## src/rtl/wb_soc_reg_slave_pkg.sv

```systemverilog
`default_nettype none
// ============================================================================
// Package     : wb_soc_reg_slave_pkg
// Description : Register map of the Wishbone SoC register slave. Shared by
//               the RTL, the peripherals that embed the block and the
//               firmware header generator.
// Contents    : byte offsets of the four registers, STATUS bit positions and
//               a small decode helper.
// Revision    : 1.0 - initial release
// ============================================================================
package wb_soc_reg_slave_pkg;

    // Byte offsets within the 16-byte register window
    localparam logic [3:0] REG_ADDR_OFF     = 4'h0;
    localparam logic [3:0] REG_STATUS_OFF   = 4'h4;
    localparam logic [3:0] REG_IRQ_STAT_OFF = 4'h8;
    localparam logic [3:0] REG_IRQ_EN_OFF   = 4'hC;

    // STATUS register bit positions
    localparam int STATUS_INIT_BIT = 0;
    localparam int STATUS_IRQ_BIT  = 1;

    // Word-aligned register offset from a byte address (low two bits dropped)
    function automatic logic [3:0] reg_offset(input logic [3:0] byte_adr);
        return {byte_adr[3:2], 2'b00};
    endfunction

endpackage : wb_soc_reg_slave_pkg
`default_nettype wire

```

## src/rtl/wb_soc_reg_slave_sync_edge_detect.sv

```systemverilog
`default_nettype none
// ============================================================================
// Module      : wb_soc_reg_slave_sync_edge_detect
// Description : Two-flop synchroniser followed by a rising-edge detector.
//               A level held high produces exactly one single-cycle pulse.
// Ports       : p_clk      - destination clock
//               p_resetn   - asynchronous active-low reset
//               async_i    - asynchronous input level
//               pulse_o    - one-cycle pulse on synchronised rising edge
// Revision    : 1.0 - initial release
// ============================================================================
module wb_soc_reg_slave_sync_edge_detect (
    input  logic p_clk,
    input  logic p_resetn,
    input  logic async_i,
    output logic pulse_o
);

    logic meta_q;
    logic sync_q;
    logic prev_q;

    always_ff @(posedge p_clk or negedge p_resetn) begin
        if (!p_resetn) begin
            meta_q <= 1'b0;
            sync_q <= 1'b0;
            prev_q <= 1'b0;
        end else begin
            meta_q <= async_i;
            sync_q <= meta_q;
            prev_q <= sync_q;
        end
    end

    // Combinational so the consumer can register the event on the third edge
    assign pulse_o = sync_q & ~prev_q;

endmodule : wb_soc_reg_slave_sync_edge_detect
`default_nettype wire

```

## src/rtl/wb_soc_reg_slave.sv

```systemverilog
`default_nettype none
// ============================================================================
// Module      : wb_soc_reg_slave
// Description : Wishbone classic slave register block. Holds a 32-bit
//               configuration word for a peripheral datapath and a maskable,
//               sticky interrupt raised by the peripheral.
// Ports       : p_clk / p_resetn      - bus clock, async active-low reset
//               raise_irq             - interrupt request from peripheral
//               irq                   - level interrupt to the CPU
//               module_register       - contents of the ADDR register
//               initialized           - sticky, set by first ADDR write
//               p_wb_reg_*            - Wishbone classic slave port
// Registers   : 0x0 ADDR (RW, byte lanes), 0x4 STATUS (RO),
//               0x8 IRQ_STAT (W1C), 0xC IRQ_EN (RW bit0)
// Revision    : 1.0 - initial release
// ============================================================================
module wb_soc_reg_slave
    import wb_soc_reg_slave_pkg::*;
(
    input  logic        p_clk,
    input  logic        p_resetn,
    input  logic        raise_irq,
    output logic        irq,
    output logic [31:0] module_register,
    output logic        initialized,
    input  logic [31:0] p_wb_reg_DAT_I,
    output logic [31:0] p_wb_reg_DAT_O,
    input  logic [31:0] p_wb_reg_ADR_I,
    output logic        p_wb_reg_ACK_O,
    input  logic        p_wb_reg_CYC_I,
    output logic        p_wb_reg_ERR_O,
    input  logic        p_wb_reg_LOCK_I,
    output logic        p_wb_reg_RTY_O,
    input  logic [3:0]  p_wb_reg_SEL_I,
    input  logic        p_wb_reg_STB_I,
    input  logic        p_wb_reg_WE_I
);

    logic [31:0] addr_q,     addr_d;
    logic        init_q,     init_d;
    logic        irq_stat_q, irq_stat_d;
    logic        irq_en_q,   irq_en_d;
    logic        ack_q,      ack_d;
    logic        err_q,      err_d;
    logic [31:0] dat_o_q,    dat_o_d;

    logic        w_set_pulse;
    logic        w_req;
    logic        w_misaligned;
    logic        w_wr;
    logic        w_w1c;
    logic [31:0] w_rdata;
    logic        w_unused_inputs;

    wb_soc_reg_slave_sync_edge_detect u_raise_sync (
        .p_clk    (p_clk),
        .p_resetn (p_resetn),
        .async_i  (raise_irq),
        .pulse_o  (w_set_pulse)
    );

    // Blocking on our own termination yields one termination every two
    // cycles under a continuously asserted strobe.
    assign w_req        = p_wb_reg_CYC_I & p_wb_reg_STB_I & ~ack_q & ~err_q;
    assign w_misaligned = |p_wb_reg_ADR_I[1:0];
    assign w_wr         = w_req & ~w_misaligned & p_wb_reg_WE_I;

    always_comb begin
        addr_d  = addr_q;
        init_d  = init_q;
        irq_en_d = irq_en_q;
        w_w1c   = 1'b0;
        w_rdata = 32'h0;
        unique case (reg_offset(p_wb_reg_ADR_I[3:0]))
            REG_ADDR_OFF: begin
                w_rdata = addr_q;
                if (w_wr) begin
                    for (int i = 0; i < 4; i++) begin
                        if (p_wb_reg_SEL_I[i]) begin
                            addr_d[8*i +: 8] = p_wb_reg_DAT_I[8*i +: 8];
                        end
                    end
                    if (|p_wb_reg_SEL_I) begin
                        init_d = 1'b1;
                    end
                end
            end
            REG_STATUS_OFF: begin
                w_rdata[STATUS_INIT_BIT] = init_q;
                w_rdata[STATUS_IRQ_BIT]  = irq_stat_q;
            end
            REG_IRQ_STAT_OFF: begin
                w_rdata[0] = irq_stat_q;
                w_w1c      = w_wr & p_wb_reg_SEL_I[0] & p_wb_reg_DAT_I[0];
            end
            REG_IRQ_EN_OFF: begin
                w_rdata[0] = irq_en_q;
                if (w_wr && p_wb_reg_SEL_I[0]) begin
                    irq_en_d = p_wb_reg_DAT_I[0];
                end
            end
            default: ;
        endcase
    end

    // A new event in the same cycle as a software clear must not be lost
    assign irq_stat_d = w_set_pulse | (irq_stat_q & ~w_w1c);

    assign ack_d   = w_req & ~w_misaligned;
    assign err_d   = w_req &  w_misaligned;
    assign dat_o_d = (w_req && !w_misaligned && !p_wb_reg_WE_I) ? w_rdata : 32'h0;

    always_ff @(posedge p_clk or negedge p_resetn) begin
        if (!p_resetn) begin
            addr_q     <= 32'h0;
            init_q     <= 1'b0;
            irq_stat_q <= 1'b0;
            irq_en_q   <= 1'b1;
            ack_q      <= 1'b0;
            err_q      <= 1'b0;
            dat_o_q    <= 32'h0;
        end else begin
            addr_q     <= addr_d;
            init_q     <= init_d;
            irq_stat_q <= irq_stat_d;
            irq_en_q   <= irq_en_d;
            ack_q      <= ack_d;
            err_q      <= err_d;
            dat_o_q    <= dat_o_d;
        end
    end

    assign irq             = irq_stat_q & irq_en_q;
    assign module_register = addr_q;
    assign initialized     = init_q;
    assign p_wb_reg_DAT_O  = dat_o_q;
    assign p_wb_reg_ACK_O  = ack_q;
    assign p_wb_reg_ERR_O  = err_q;
    assign p_wb_reg_RTY_O  = 1'b0;

    // Only the low address nibble is decoded; LOCK has no meaning here
    assign w_unused_inputs = ^{p_wb_reg_ADR_I[31:4], p_wb_reg_LOCK_I};

endmodule : wb_soc_reg_slave
`default_nettype wire

```

## config.mk

```make
export PLATFORM = asap7
export DESIGN_NAME = wb_soc_reg_slave
export DESIGN_NICKNAME = d
export VERILOG_FILES = /design/src/rtl/wb_soc_reg_slave_pkg.sv /design/src/rtl/wb_soc_reg_slave_sync_edge_detect.sv /design/src/rtl/wb_soc_reg_slave.sv
export SDC_FILE = /design/constraint.sdc
export NUM_CORES = 1
export LEC_CHECK = 0
export CAP_MARGIN = 40
export CORE_MARGIN = 1
export CORE_UTILIZATION = 25
export CORNER = WC
export DETAILED_ROUTE_END_ITERATION = 8
export DONT_BUFFER_PORTS = 1
export HOLD_SLACK_MARGIN = 10.0
export PLACE_DENSITY = 0.48
export SLEW_MARGIN = 0
export SYNTH_ARGS = -nofsm -noshare
export SYNTH_HDL_FRONTEND = slang
export SYNTH_SLANG_ARGS = --single-unit
```

## constraint.sdc

```tcl
# times in ps, capacitances in fF
create_clock -name p_clk -period 730 [get_ports p_clk]
set_clock_uncertainty 5 [all_clocks]
set_input_delay 36.5 -clock p_clk [delete_from_list [all_inputs] [get_ports p_clk]]
set_output_delay 36.5 -clock p_clk [all_outputs]
set_load 1 [all_outputs]
```

**Word level (Yosys, flattened, before mapping)**

Index checks and enable logic that the tools add are counted.

- Word-level logic and storage cells: 52
- Register bits after elaboration: 72
- Bits of input ports: 75
- Output and inout bits: 69

- Multiplexer cells: 5
- Equal/unequal tests: 3
- Reductions and logical operators: 14
- Bitwise operators: 17

Operators with widths:

| cell | count |
|---|---|
| 2-to-1 mux 32 bit | 1 |
| 2-to-1 mux 30 bit | 1 |
| AND reduction 3 bit | 5 |
| AND 1 bit | 11 |
| inverter 1 bit | 5 |
| == test 2 bit (second input constant) | 2 |
| case mux 1 bit (4 select lines) | 1 |
| OR reduction 4 bit | 1 |
| logical AND 1 bit | 3 |
| == test 2 x 1 -> 1 bit (second input constant) | 1 |
| logical NOT 1 bit | 2 |
| logical NOT 2 bit | 1 |
| case mux 1 bit (2 select lines) | 1 |
| AND reduction 2 bit | 1 |
| OR reduction 2 bit | 1 |
| 2-to-1 mux 1 bit | 1 |
| bitwise OR 1 bit | 1 |

**Longest topological paths before layout**

Gate-level depths: netlist (run 1).

- Word-level depth: 11
- Gate-level depth with buffers: 7
- Mapped depth without buffers: 5

**By module**

From an unflattened synthesis (run 1), not the netlist that was laid out.

- Cell total of the unflattened synthesis: 297
- Area, all modules: 45.606 um^2

By module, submodules not included:

| module | seq. area each (um^2) | cells each | times used | area an instance (um^2) |
|---|---|---|---|---|
| wb_soc_reg_slave | 26.157 | 290 | 1 | 44.148 |
| wb_soc_reg_slave_sync_edge_detect | 1.137 | 7 | 1 | 1.458 |

**Least setup slack after synthesis (run 1)**

Ideal clock, no wire load.

- Path kind: register to register
- Start: register err_q (netlist: p_wb_reg_ERR_O)
- End: register dat_o_q[10] (netlist: p_wb_reg_DAT_O[10])
- Buffers on the path: 1
- Required time: 688.0 ps
- Stages on the path, launching flop included: 6
- Arrival: 329.6 ps
- Clock period less this slack: 371.6 ps
- Setup time: 37.0 ps
- Path slack: 358.4 ps
- Cell sequence: DFFASRHQNx1 > AND4x1 > NAND2x1 > OR4x2 > BUFx3 > NOR2x1

- Word-level cells in the longest chain between the ends: 5

RTL lines:

| what | line | RTL |
|---|---|---|
| start: declaration | wb_soc_reg_slave.sv:44 | `logic err_q, err_d;` |
| start signal: assignment | wb_soc_reg_slave.sv:128 | `err_q <= err_d;` |
| inverter 1 bit | wb_soc_reg_slave.sv:64 | `assign w_req = p_wb_reg_CYC_I & p_wb_reg_STB_I & ~ack_q & ~err_q;` |
| AND 1 bit | wb_soc_reg_slave.sv:64 |  |
| logical AND 1 bit (2 in a row) | wb_soc_reg_slave.sv:111 | `assign dat_o_d = (w_req && !w_misaligned && !p_wb_reg_WE_I) ? w_rdata : 32'h0;` |
| 2-to-1 mux 32 bit | wb_soc_reg_slave.sv:111 |  |
| named net dat_o_d[10] | wb_soc_reg_slave.sv:45 | `logic [31:0] dat_o_q, dat_o_d;` |
| end signal: assignment | wb_soc_reg_slave.sv:129 | `dat_o_q <= dat_o_d;` |
| end: declaration | wb_soc_reg_slave.sv:45 |  |

The timed path passes the listed nets, and every way through them passes these cells.
A chain may end at the register's enable or synchronous reset.

**Worst setup path in the final report (run 1)**

- Start: register ack_q (netlist: p_wb_reg_ACK_O)
- End: register dat_o_q[20] (netlist: p_wb_reg_DAT_O[20])

- Word-level cells in the longest chain between the ends: 6

RTL lines:

| what | line | RTL |
|---|---|---|
| start: declaration | wb_soc_reg_slave.sv:43 | `logic ack_q, ack_d;` |
| start signal: assignment | wb_soc_reg_slave.sv:127 | `ack_q <= ack_d;` |
| inverter 1 bit | wb_soc_reg_slave.sv:64 |  |
| AND 1 bit (2 in a row) | wb_soc_reg_slave.sv:64 |  |
| logical AND 1 bit (2 in a row) | wb_soc_reg_slave.sv:111 |  |
| 2-to-1 mux 32 bit | wb_soc_reg_slave.sv:111 |  |
| named net dat_o_d[20] | wb_soc_reg_slave.sv:45 |  |

The timed path passes the listed nets, and every way through them passes these cells.

==> run_results.csv, run 1 <==
group,metric,value,unit
run_status,status,"finished, final reports clean",
sta,timing.hold.ws,13.6,ps
floorplanning,fp.dieArea,235,sq um
placed_design,finalWeightedCongestion,0.543,
detailed_routing,detail_route.vias_per_cell,5.25,
synthesis,syn_avg_cell_area,0.152,sq um
detailed_routing,wirelength_m2,353,um
clocking,root_buffer,"BUFx4",
power_and_ir_drop,areal_power_density_over_the_cells,2790,nW/um^2
detailed_routing,drtIter0Drc,84,
clocking,clock_latency,92,ps
critical_path,timing.critical_path.max_delay_family,"simple AND/OR/NAND/NOR gates",
placed_design,detailedPlace.worstSlack,210,ps
finish,layout.cell_area.non_filler,59.9,sq um
sta,rsz_0062_raised_after_global_routing,"no",
critical_path,cp-start-kind,"register",
detailed_routing,antenna_violating_nets_post_route,0,
finish,diodes,0,
floorplanning,fp-row-count,49,
floorplanning,core-area,176,sq um
floorplanning,ioPinCount,144,
power_and_ir_drop,leakage_power,546,nW
detailed_routing,m4_length,114,um
detailed_routing,drc_violation_count_after_routing,0,
synthesis,number_of_cells_produced_by_synthesis,291,
critical_path,critical_path_class,"register to register",
sta,timing.max_slew.rel_slack,30.5,%
detailed_routing,maxUsedRoutingLayer,"M5",
placed_design,placedInstanceArea,49.0,sq um
min_path,hp-class,"input port to register",
synthesis,synth_warnings,1,
critical_path,critical_path_peak_fanout,24,
synthesis,ys_seq_area_share,61.6,%
job,maxCapViolCount,0,
power_and_ir_drop,worst_voltage_drop_across_the_vdd_grid,0.857,mV
floorplanning,initial_core_util,25.2,%
placed_design,buffer_ports.inserted,0,
detailed_routing,detailroute.via_count,3095,
placed_design,dp_hpwl,646,um
sta,finalSetupTns,0,ps
clocking,cts_max_path_buffers,2,
clocking,postCtsHoldBufs,101,
floorplanning,die-height,15.3,um
critical_path,critPathBufInv,1,
synthesis,synth.ff_latch_count,72,
finish,syn2layout_area_growth,35.2,%
sta,post_route_setup_slack,209,ps
sta,timing.fmax,1920,MHz
global_route,globalRouteOverflowTotal,0,
sta,timing_max_transition_violations_final,0,
critical_path,required_time_of_the_critical_path,786,ps
global_route,grt.total_usage,5.23,%
finish,final_core_util,34.1,%
floorplanning,die_w,15.3,um
power_and_ir_drop,totalPowerFinal,0.167,mW
synthesis,synthDistinctLibCells,23,
sta,hold_violations,0,
clocking,clk_sink_count,72,
placed_design,placed_cells_incl_taps,449,
critical_path,critical_path.cell_chain,"AND4x1 > NAND2x1 > OR4x2 > BUFx2 > NOR2x1",
finish,instances_no_fill,589,
finish,design.final.nets,563,
sta,fin_crit,521,ps
detailed_routing,drt-wirelength-per-cell,1.65,um
clocking,cts_setup_buffers,0,
global_route,grt_pass1_vias,3043,
sta,final.period_utilization,71.4,%
clocking,tritoncts.num_buffers,9,
global_route,grt_start_max_net_pins,73,
critical_path,sort_of_element_at_the_end_of_the_critical_path,"register",
critical_path,crit_path_max_incr_delay,155,ps
global_route,first_pass_grt_wire_length,1500,um
clocking,cts_tree,"done",
detailed_routing,m3_length,437,um
finish,post_route_cells_drive_above_1_share,33.6,%
critical_path,worstPathArrival,577,ps
sta,setup_violations,0,
detailed_routing,wirelength,974,um
clocking,clkTransAtPathRegs,35,ps
critical_path,timing.critical_path.slowest_stage_cell,"OR4x2",
clocking,cts_htree_levels,3,
sta,max_slew.worst_pin.slew,223,ps
synthesis,mappedNetlistArea,44.3,sq um
detailed_routing,drt_pre_antenna_iters,3,
[flip-flops by register name (all words and copies together) (netlist names)]
signal / flops
initialized: 1
irq_en_q: 1
irq_stat_q: 1
module_register: 32
p_wb_reg_ACK_O: 1
p_wb_reg_DAT_O: 32
p_wb_reg_ERR_O: 1
u_raise_sync.meta_q: 1
u_raise_sync.prev_q: 1
u_raise_sync.sync_q: 1
[layout by cell type (no fill, tap or decap), drive strengths merged]
cell type  instances
BUF              139
INV               82
DFFASRHQN         72
TIEHI             72
NOR2              53
AO21              22
NAND2             18
OA21              14
AND5               5
OR4                4
OA211              3
AND2               2
AND4               1
OAI22              1
OR5                1
AND3               1
TIELO              1
[worst paths after layout]
check                                                       end                     startpoint  slack [ps]  depth (start not counted)
worst max-delay path               p_wb_reg_DAT_O[20]$_DFF_PN0_       p_wb_reg_ACK_O$_DFF_PN0_         209                          5
worst min-delay path            module_register[24]$_DFFE_PN0P_              p_wb_reg_SEL_I[3]          14                          2
worst max register to register     p_wb_reg_DAT_O[20]$_DFF_PN0_       p_wb_reg_ACK_O$_DFF_PN0_         209                          5
worst min register to register    u_raise_sync.sync_q$_DFF_PN0_  u_raise_sync.meta_q$_DFF_PN0_          64                          1
max in group asynchronous                  irq_en_q$_DFFE_PN1P_                       p_resetn         598                          4
min in group asynchronous       module_register[19]$_DFFE_PN0P_                       p_resetn          27                          4
[area by class of cell]
cell class / instances / area [sq um]
multi-input combinational: 125 / 12.1
timing repair buffer: 127 / 9.46
inverter: 80 / 3.50
sequential: 72 / 27.3
tie: 73 / 3.19
clock buffer: 12 / 1.37
tap: 98 / 2.86
fill: 833 / 116
clock inverter: 2 / 0.175
[report_power, final]
group	internal (mW)	total (mW)	switching (mW)
clock network	0.0275	0.0592	0.0317
registers	0.0726	0.0781	0.00535
logic	0.0156	0.0296	0.0136
[cell families after synthesis]
group,count (synthesis),synth area share [%]
compound gates,40,8.68
other cells,2,0.197
buf+inv,92,11.0
simple gates,85,18.6
flops,72,61.6
[cells in the mapped netlist, drive strengths merged]
| library cell | n | share of area [%] |
|---|---|---|
| INV | 80 | 7.9 |
| DFFASRHQN | 72 | 62 |
| NOR2 | 53 | 10 |
| AO21 | 22 | 4.3 |
| NAND2 | 18 | 3.6 |
| OA21 | 14 | 3.2 |
| BUF | 12 | 3.1 |
| AND5 | 5 | 2.5 |
| OR4 | 4 | 0.99 |
| OA211 | 3 | 0.79 |
| AND2 | 2 | 0.39 |
| AND3 | 1 | 0.20 |
| AND4 | 1 | 0.23 |
| OAI22 | 1 | 0.33 |
| OR5 | 1 | 0.26 |
| TIEHI | 1 | 0.099 |
| TIELO | 1 | 0.099 |
[layer usage]
metal	track usage [%]	up-vias
M2	10.3	1676
M7	0	-
M1	-	1174
M3	9.93	181
M4	3.08	64
M6	0	0
M5	2.54	0
Note: power is estimated with default switching activity, not from simulation.
==> run 2: changes to the inputs <==
==> constraint.sdc (replaced) <==
# times in ps, capacitances in fF
create_clock -name p_clk -period 544 [get_ports p_clk]
set_clock_uncertainty 5 [all_clocks]
set_input_delay 27.2 -clock p_clk [delete_from_list [all_inputs] [get_ports p_clk]]
set_output_delay 27.2 -clock p_clk [all_outputs]
set_load 1 [all_outputs]
==> run 2 against run 1 <==
Against the previous run:
- sequential power up 34%
- count of clock-buffer cells in the layout is 1 higher
- worst setup slack worse by 100 ps
- non-clock buffer count up 34
- via count increased by 3.5%
- die area unchanged
- critical endpoint is now p_wb_reg_DAT_O[18]$_DFF_PN0_
==> run_results.csv, run 2 (synthesis results as in run 1) <==
group,metric,value,unit
sta,post_route_setup_slack,104,ps
job,maxCapViolCount,0,
clocking,root_buffer,"BUFx4",
finish,most-common-layout-cells,"159 x BUFx2, 80 x INVx1, 72 x DFFASRHQNx1, 72 x TIEHIx1, 53 x NOR2x1",
critical_path,worstPathArrival,496,ps
sta,timing.max_slew.rel_slack,36.3,%
critical_path,cp-start-kind,"register",
global_route,first_pass_grt_wire_length,1480,um
global_route,globalRouteOverflowTotal,0,
critical_path,timing.critical_path.slowest_stage_cell,"OR4x2",
clocking,clock_latency,92,ps
clocking,clk_sink_count,72,
finish,regArea,27.3,sq um
global_route,grt.total_usage,5.18,%
finish,post_route_cells_drive_above_1_share,38.1,%
critical_path,critical_path.cell_chain,"AND4x1 > BUFx2 > NAND2x1 > OR4x2 > BUFx6f > NOR2x1",
critical_path,crit_path_max_incr_delay,109,ps
finish,design.final.nets,597,
floorplanning,ioPinCount,144,
critical_path,required_time_of_the_critical_path,600,ps
placed_design,finalWeightedCongestion,0.530,
detailed_routing,detail_route.vias_per_cell,5.12,
power_and_ir_drop,worst_voltage_drop_across_the_vdd_grid,1.02,mV
sta,final.period_utilization,80.9,%
critical_path,critical_path_peak_fanout,22,
finish,area_used_by_multi_input_combinational_logic,12.1,sq um
clocking,cts_htree_levels,3,
clocking,cts_tree,"done",
critical_path,sort_of_element_at_the_end_of_the_critical_path,"register",
power_and_ir_drop,areal_power_density_over_the_cells,3760,nW/um^2
critical_path,r2r-start,"p_wb_reg_ACK_O$_DFF_PN0_",
critical_path,cp.depth,6,
clocking,cts_max_path_buffers,2,
critical_path,critical_path_class,"register to register",
critical_path,worstSetupStartpoint,"p_wb_reg_ACK_O$_DFF_PN0_",
detailed_routing,drt_pre_antenna_iters,2,
sta,max_slew.worst_pin.slew,204,ps
min_path,hp-class,"input port to register",
critical_path,critPathBufInv,2,
detailed_routing,antenna_violating_nets_post_route,0,
sta,timing.fmax,2270,MHz
sta,rsz_0062_raised_after_global_routing,"no",
floorplanning,core-area,176,sq um
power_and_ir_drop,totalPowerFinal,0.236,mW
clocking,tritoncts.num_buffers,9,
floorplanning,die-height,15.3,um
floorplanning,die_w,15.3,um
floorplanning,fp-row-count,49,
detailed_routing,drc_violation_count_after_routing,0,
floorplanning,fp.dieArea,235,sq um
critical_path,capture_point_of_the_critical_path,"p_wb_reg_DAT_O[18]$_DFF_PN0_",
sta,fin_crit,440,ps
finish,syn2layout_area_growth,41.6,%
critical_path,worstReg2RegEnd,"p_wb_reg_DAT_O[18]$_DFF_PN0_",
detailed_routing,drt-wirelength-per-cell,1.59,um
placed_design,dp_hpwl,653,um
critical_path,r2r_slack,104,ps
finish,fillers,845,
global_route,grt_pass1_vias,3034,
finish,layout_commonest_cell,"BUFx2",
run_status,status,"finished, final reports clean",
clocking,clkTransAtPathRegs,36,ps
floorplanning,initial_core_util,25.2,%
sta,timing_max_transition_violations_final,0,
placed_design,placed_cells_incl_taps,450,
sta,timing.hold.ws,17.1,ps
critical_path,reg2reg_depth,6,
detailed_routing,drtIter0Drc,68,
global_route,grt_start_max_net_pins,73,
detailed_routing,wirelength,993,um
detailed_routing,detailroute.via_count,3202,
finish,instances_no_fill,625,
placed_design,buffer_ports.inserted,0,
sta,hold_violations,0,
placed_design,detailedPlace.worstSlack,130,ps
critical_path,timing.critical_path.max_delay_family,"simple AND/OR/NAND/NOR gates",
sta,setup_violations,0,
finish,diodes,0,
sta,finalSetupTns,0,ps
power_and_ir_drop,leakage_power,594,nW
==> run 2: changes by cell type in the layout (fill, tap and decap cells not counted) <==
| cell | before | now |
|---|---|---|
| INVx3 | 0 | 1 |
| BUFx8 | 3 | 4 |
| INVx4 | 2 | 0 |
| BUFx6f | 0 | 1 |
| BUFx2 | 126 | 159 |
| INVx5 | 0 | 2 |
==> run 2: power by group <==
part	switching (mW)	internal [mW]	total, mW
combinational	0.0192	0.0236	0.0432
clock	0.0450	0.0428	0.0878
sequential	0.00718	0.0974	0.105
total	0.0714	0.164	0.236
==> run 2: layout make-up <==
class | instances | area share [%]
flip-flops and latches | 72 | 43.5
multi-input cells | 125 | 19.3
repair buffers | 161 | 19.1
inverters | 80 | 5.57
tie cells | 73 | 5.09
well taps | 98 | 4.55
clock buffers | 13 | 2.46
clock inverters | 3 | 0.441
==> run 2: metal layers <==
layer / vias up / GRT usage (%) / wire [um]
M1: 1244 / - / -
M2: 1716 / 10.4 / 352
M3: 175 / 9.59 / 456
M4: 67 / 2.72 / 113
M5: 0 / 3.04 / 71
M6: 0 / 0 / 0
M7: - / 0 / 0
==> run 2: tightest hold or removal path, cell delays in order <==
cell    delay, ps
BUFx2          34
OR4x2          54
NOR2x1         22
==> run 2: how the worst min path moves through the flow <==
stage | from | to | slack (ps) | cells after the start
6_report | p_wb_reg_ADR_I[3] | p_wb_reg_DAT_O[4]$_DFF_PN0_ | 17 | 3
5_1_grt | p_wb_reg_DAT_I[0] | module_register[0]$_DFFE_PN0P_ | 11 | 4
4_1_cts | raise_irq | u_raise_sync.meta_q$_DFF_PN0_ | -27 | 3
3_5_place_dp | p_resetn | p_wb_reg_DAT_O[16]$_DFF_PN0_ | -4 | 0
3_3_place_gp | p_resetn | irq_en_q$_DFFE_PN1P_ | -4 | 0
2_1_floorplan | p_resetn | irq_en_q$_DFFE_PN1P_ | -21 | 0
==> run 2: per-stage QoR <==
stage	utilization, %	cell area, sq um
6_report	35.7	62.8
3_5_place_dp	28.0	49.1
4_1_cts	33.3	58.5
3_3_place_gp	28.0	49.1
5_1_grt	35.7	62.8
2_1_floorplan	-	47.4
==> run 2: what timing repair did <==
item                                   4_1_cts  5_1_grt
hold buffers                               101       58
endpoints found under the hold margin      120       29
setup buffers                                0        0
==> run 3: changes to the inputs <==
--- a/config.mk
+++ b/config.mk
@@ -5,6 +5,7 @@
 export SDC_FILE = /design/constraint.sdc
 export NUM_CORES = 1
 export LEC_CHECK = 0
+export ABC_AREA = 1
 export CAP_MARGIN = 40
 export CORE_MARGIN = 1
 export CORE_UTILIZATION = 25
==> constraint.sdc (replaced) <==
# times in ps, capacitances in fF
create_clock -name p_clk -period 448 [get_ports p_clk]
set_clock_uncertainty 5 [all_clocks]
set_input_delay 22.4 -clock p_clk [delete_from_list [all_inputs] [get_ports p_clk]]
set_output_delay 22.4 -clock p_clk [all_outputs]
set_load 1 [all_outputs]
==> run 3 against run 2 <==
Against the previous run:
- via count increased by 16%
- register-to-register slack worse by 85 ps
- largest cell class unchanged
- critical endpoint is now module_register[1]$_DFFE_PN0P_
- wire length up 22%
- maximum frequency rose by 2.5%
- highest routed layer unchanged
- flip-flop and latch count is the same
- largest power group is now the clock network
==> run_results.csv, run 3 <==
group,metric,value,unit
detailed_routing,drc_violation_count_after_routing,0,
synthesis,yosys_most_used_dff,"DFFASRHQNx1",
finish,layout.cell_area.non_filler,68.9,sq um
min_path,timing.hold.worst_endpoint,"module_register[11]$_DFFE_PN0P_",
critical_path,crit_path_max_incr_delay,115,ps
power_and_ir_drop,worst_voltage_drop_across_the_vdd_grid,1.05,mV
critical_path,cp.depth,9,
global_route,grt.total_usage,5.56,%
clocking,clk_sink_count,72,
detailed_routing,drtIter0Drc,60,
sta,timing.fmax,2330,MHz
synthesis,synthDistinctLibCells,25,
critical_path,critical_path.cell_chain,"NAND2x2 > NOR2x1 > NAND3x1 > BUFx6f > NOR2x2 > NAND3x1 > BUFx2 > NAND2x1 > BUFx2",
finish,instances_no_fill,683,
critical_path,critPathBufInv,3,
synthesis,post_synth_main_area_contributors,"DFFASRHQNx1 55%, OAI21x1 14%, INVx1 8.9%, AND4x1 6.2%, NAND3x1 3.2%",
min_path,hold_crit_start,"p_wb_reg_SEL_I[1]",
clocking,clkTransAtPathRegs,36,ps
synthesis,synth_compound_gate_area_share,14.8,%
finish,layout_commonest_cell,"BUFx2",
clocking,cts_max_path_buffers,2,
critical_path,reg2reg_depth,9,
job,maxCapViolCount,0,
synthesis,syn_avg_cell_area,0.148,sq um
floorplanning,core-area,193,sq um
critical_path,required_time_of_the_critical_path,532,ps
clocking,cts_setup_buffers,0,
placed_design,dp_hpwl,778,um
critical_path,r2r-start,"p_wb_reg_ACK_O$_DFF_PN0_",
critical_path,timing.critical_path.max_delay_family,"simple AND/OR/NAND/NOR gates",
critical_path,worstPathArrival,513,ps
synthesis,mappedNetlistArea,49.4,sq um
detailed_routing,antenna_violating_nets_post_route,0,
detailed_routing,detail_route.vias_per_cell,5.42,
synthesis,synth_comb_area_leader,"simple AND/OR/NAND/NOR gates",
synthesis,synth_xor_area_share,0,%
synthesis,post-synth-top-count-cell,"INVx1",
synthesis,synth_simple_gate_area_share,17.4,%
synthesis,synth_top_area_cell,"DFFASRHQNx1",
sta,fin_crit,429,ps
global_route,globalRouteOverflowTotal,0,
finish,diodes,0,
min_path,worst_hold_path.num_cells,4,
critical_path,critical_path_class,"register to register",
synthesis,ys_seq_area_share,55.2,%
placed_design,placed_cells_incl_taps,495,
detailed_routing,m3_length,596,um
critical_path,critical_path_peak_fanout,11,
global_route,grt_pass1_vias,3444,
detailed_routing,m4_length,121,um
global_route,grt_start_max_net_pins,73,
synthesis,async_flop_share,100,%
clocking,tritoncts.num_buffers,9,
synthesis,yosys.area_share.adder,0,%
sta,timing.max_slew.rel_slack,42.5,%
placed_design,finalWeightedCongestion,0.514,
detailed_routing,drt-wirelength-per-cell,1.78,um
finish,most-common-layout-cells,"173 x BUFx2, 100 x INVx1, 72 x DFFASRHQNx1, 72 x TIEHIx1, 58 x OAI21x1",
sta,setup_violations,0,
power_and_ir_drop,areal_power_density_over_the_cells,3700,nW/um^2
floorplanning,fp-row-count,51,
placed_design,placedInstanceArea,54.5,sq um
synthesis,synth_warnings,1,
critical_path,timing.critical_path.slowest_stage_cell,"DFFASRHQNx1",
finish,syn2layout_area_growth,39.5,%
sta,max_slew.worst_pin.slew,184,ps
sta,rsz_0062_raised_after_global_routing,"no",
floorplanning,initial_core_util,25.7,%
global_route,first_pass_grt_wire_length,1790,um
detailed_routing,wirelength_m2,431,um
min_path,hp-class,"input port to register",
sta,finalSetupTns,0,ps
synthesis,synth_largest_type_area_fraction,55.2,%
clocking,root_buffer,"BUFx4",
clocking,cts_tree,"done",
detailed_routing,drt_pre_antenna_iters,4,
finish,post_route_cells_drive_above_1_share,36.3,%
critical_path,r2r_slack,19,ps
synthesis,synth_commonest_cells,"101 x INVx1, 72 x DFFASRHQNx1, 58 x OAI21x1, 30 x AND4x1, 13 x NAND2x1",
sta,timing_max_transition_violations_final,0,
floorplanning,die-height,16.1,um
floorplanning,fp.dieArea,258,sq um
clocking,clock_latency,93,ps
run_status,status,"finished, final reports clean",
clocking,cts_htree_levels,3,
finish,design.final.nets,651,
synthesis,number_of_cells_produced_by_synthesis,333,
critical_path,sort_of_element_at_the_end_of_the_critical_path,"register",
critical_path,cp-start-kind,"register",
sta,hold_violations,0,
placed_design,buffer_ports.inserted,0,
detailed_routing,wirelength,1220,um
floorplanning,die_w,16.1,um
floorplanning,ioPinCount,144,
critical_path,worstReg2RegEnd,"module_register[1]$_DFFE_PN0P_",
synthesis,synth.ff_latch_count,72,
detailed_routing,detailroute.via_count,3700,
power_and_ir_drop,leakage_power,651,nW
sta,final.period_utilization,95.8,%
run 3: tightest hold or removal path: stages:
cell and delay, ps:
NAND2x2 12, OR2x2 52, OAI21x1 21, BUFx2 26
run 3: layout make-up:
class                           instances  area [sq um]
Clock buffer                           12          1.40
Clock inverter                          4         0.306
Fill cell                             919           124
Inverter                              103          4.55
Multi-Input combinational cell        139          15.9
Sequential cell                        72          27.3
Tap cell                              102          2.97
Tie cell                               73          3.19
Timing Repair Buffer                  178          13.3
run 3: routing by layer:
| metal | vias to the layer above | part of all wire, % | track usage [%] |
|---|---|---|---|
| M7 | - | 0 | 0 |
| M6 | 0 | 0 | 0 |
| M5 | 0 | 5.4 | 2.22 |
| M4 | 69 | 10 | 2.92 |
| M3 | 209 | 49 | 11.0 |
| M2 | 1989 | 35 | 11.1 |
| M1 | 1433 | - | - |
run 3: timing repair:
item | 4_1_cts | 5_1_grt
hold buffers | 103 | 69
hold endpoints to repair | 142 | 69
endpoints found under the setup margin | 0 | 0
run 3: report_power, final:
part           internal, mW  switching (mW)
Sequential           0.0961         0.00174
Combinational        0.0228          0.0321
Clock                0.0476          0.0539
Total                 0.166          0.0877
run 3: worst max-delay path by stage:
stage,startpoint,endpoint,slack [ps]
3_5_place_dp,p_wb_reg_ERR_O$_DFF_PN0_,module_register[23]$_DFFE_PN0P_,54
2_1_floorplan,p_wb_reg_ERR_O$_DFF_PN0_,module_register[14]$_DFFE_PN0P_,98
3_3_place_gp,p_wb_reg_ACK_O$_DFF_PN0_,module_register[17]$_DFFE_PN0P_,55
4_1_cts,p_wb_reg_ERR_O$_DFF_PN0_,module_register[5]$_DFFE_PN0P_,18
5_1_grt,p_wb_reg_ERR_O$_DFF_PN0_,module_register[3]$_DFFE_PN0P_,5
6_report,p_wb_reg_ACK_O$_DFF_PN0_,module_register[1]$_DFFE_PN0P_,19
run 3: kinds of logic after synthesis:
family	Yosys count
buffers and inverters	120
AND/OR/NAND/NOR	77
flip-flops	72
AO/OA/AOI/OAI	62
other	2
run 3: through the flow:
step           hold WS, ps  setup slack (ps)  total power [mW]  utilization (%)
2_1_floorplan        -25.4              97.9             0.129                -
3_3_place_gp         -13.5              55.4             0.131             28.3
3_5_place_dp         -12.0              53.9             0.132             28.3
4_1_cts              -84.0              18.5             0.249             33.2
5_1_grt               11.4              4.97             0.265             35.8
6_report              13.9              18.6             0.255             35.8
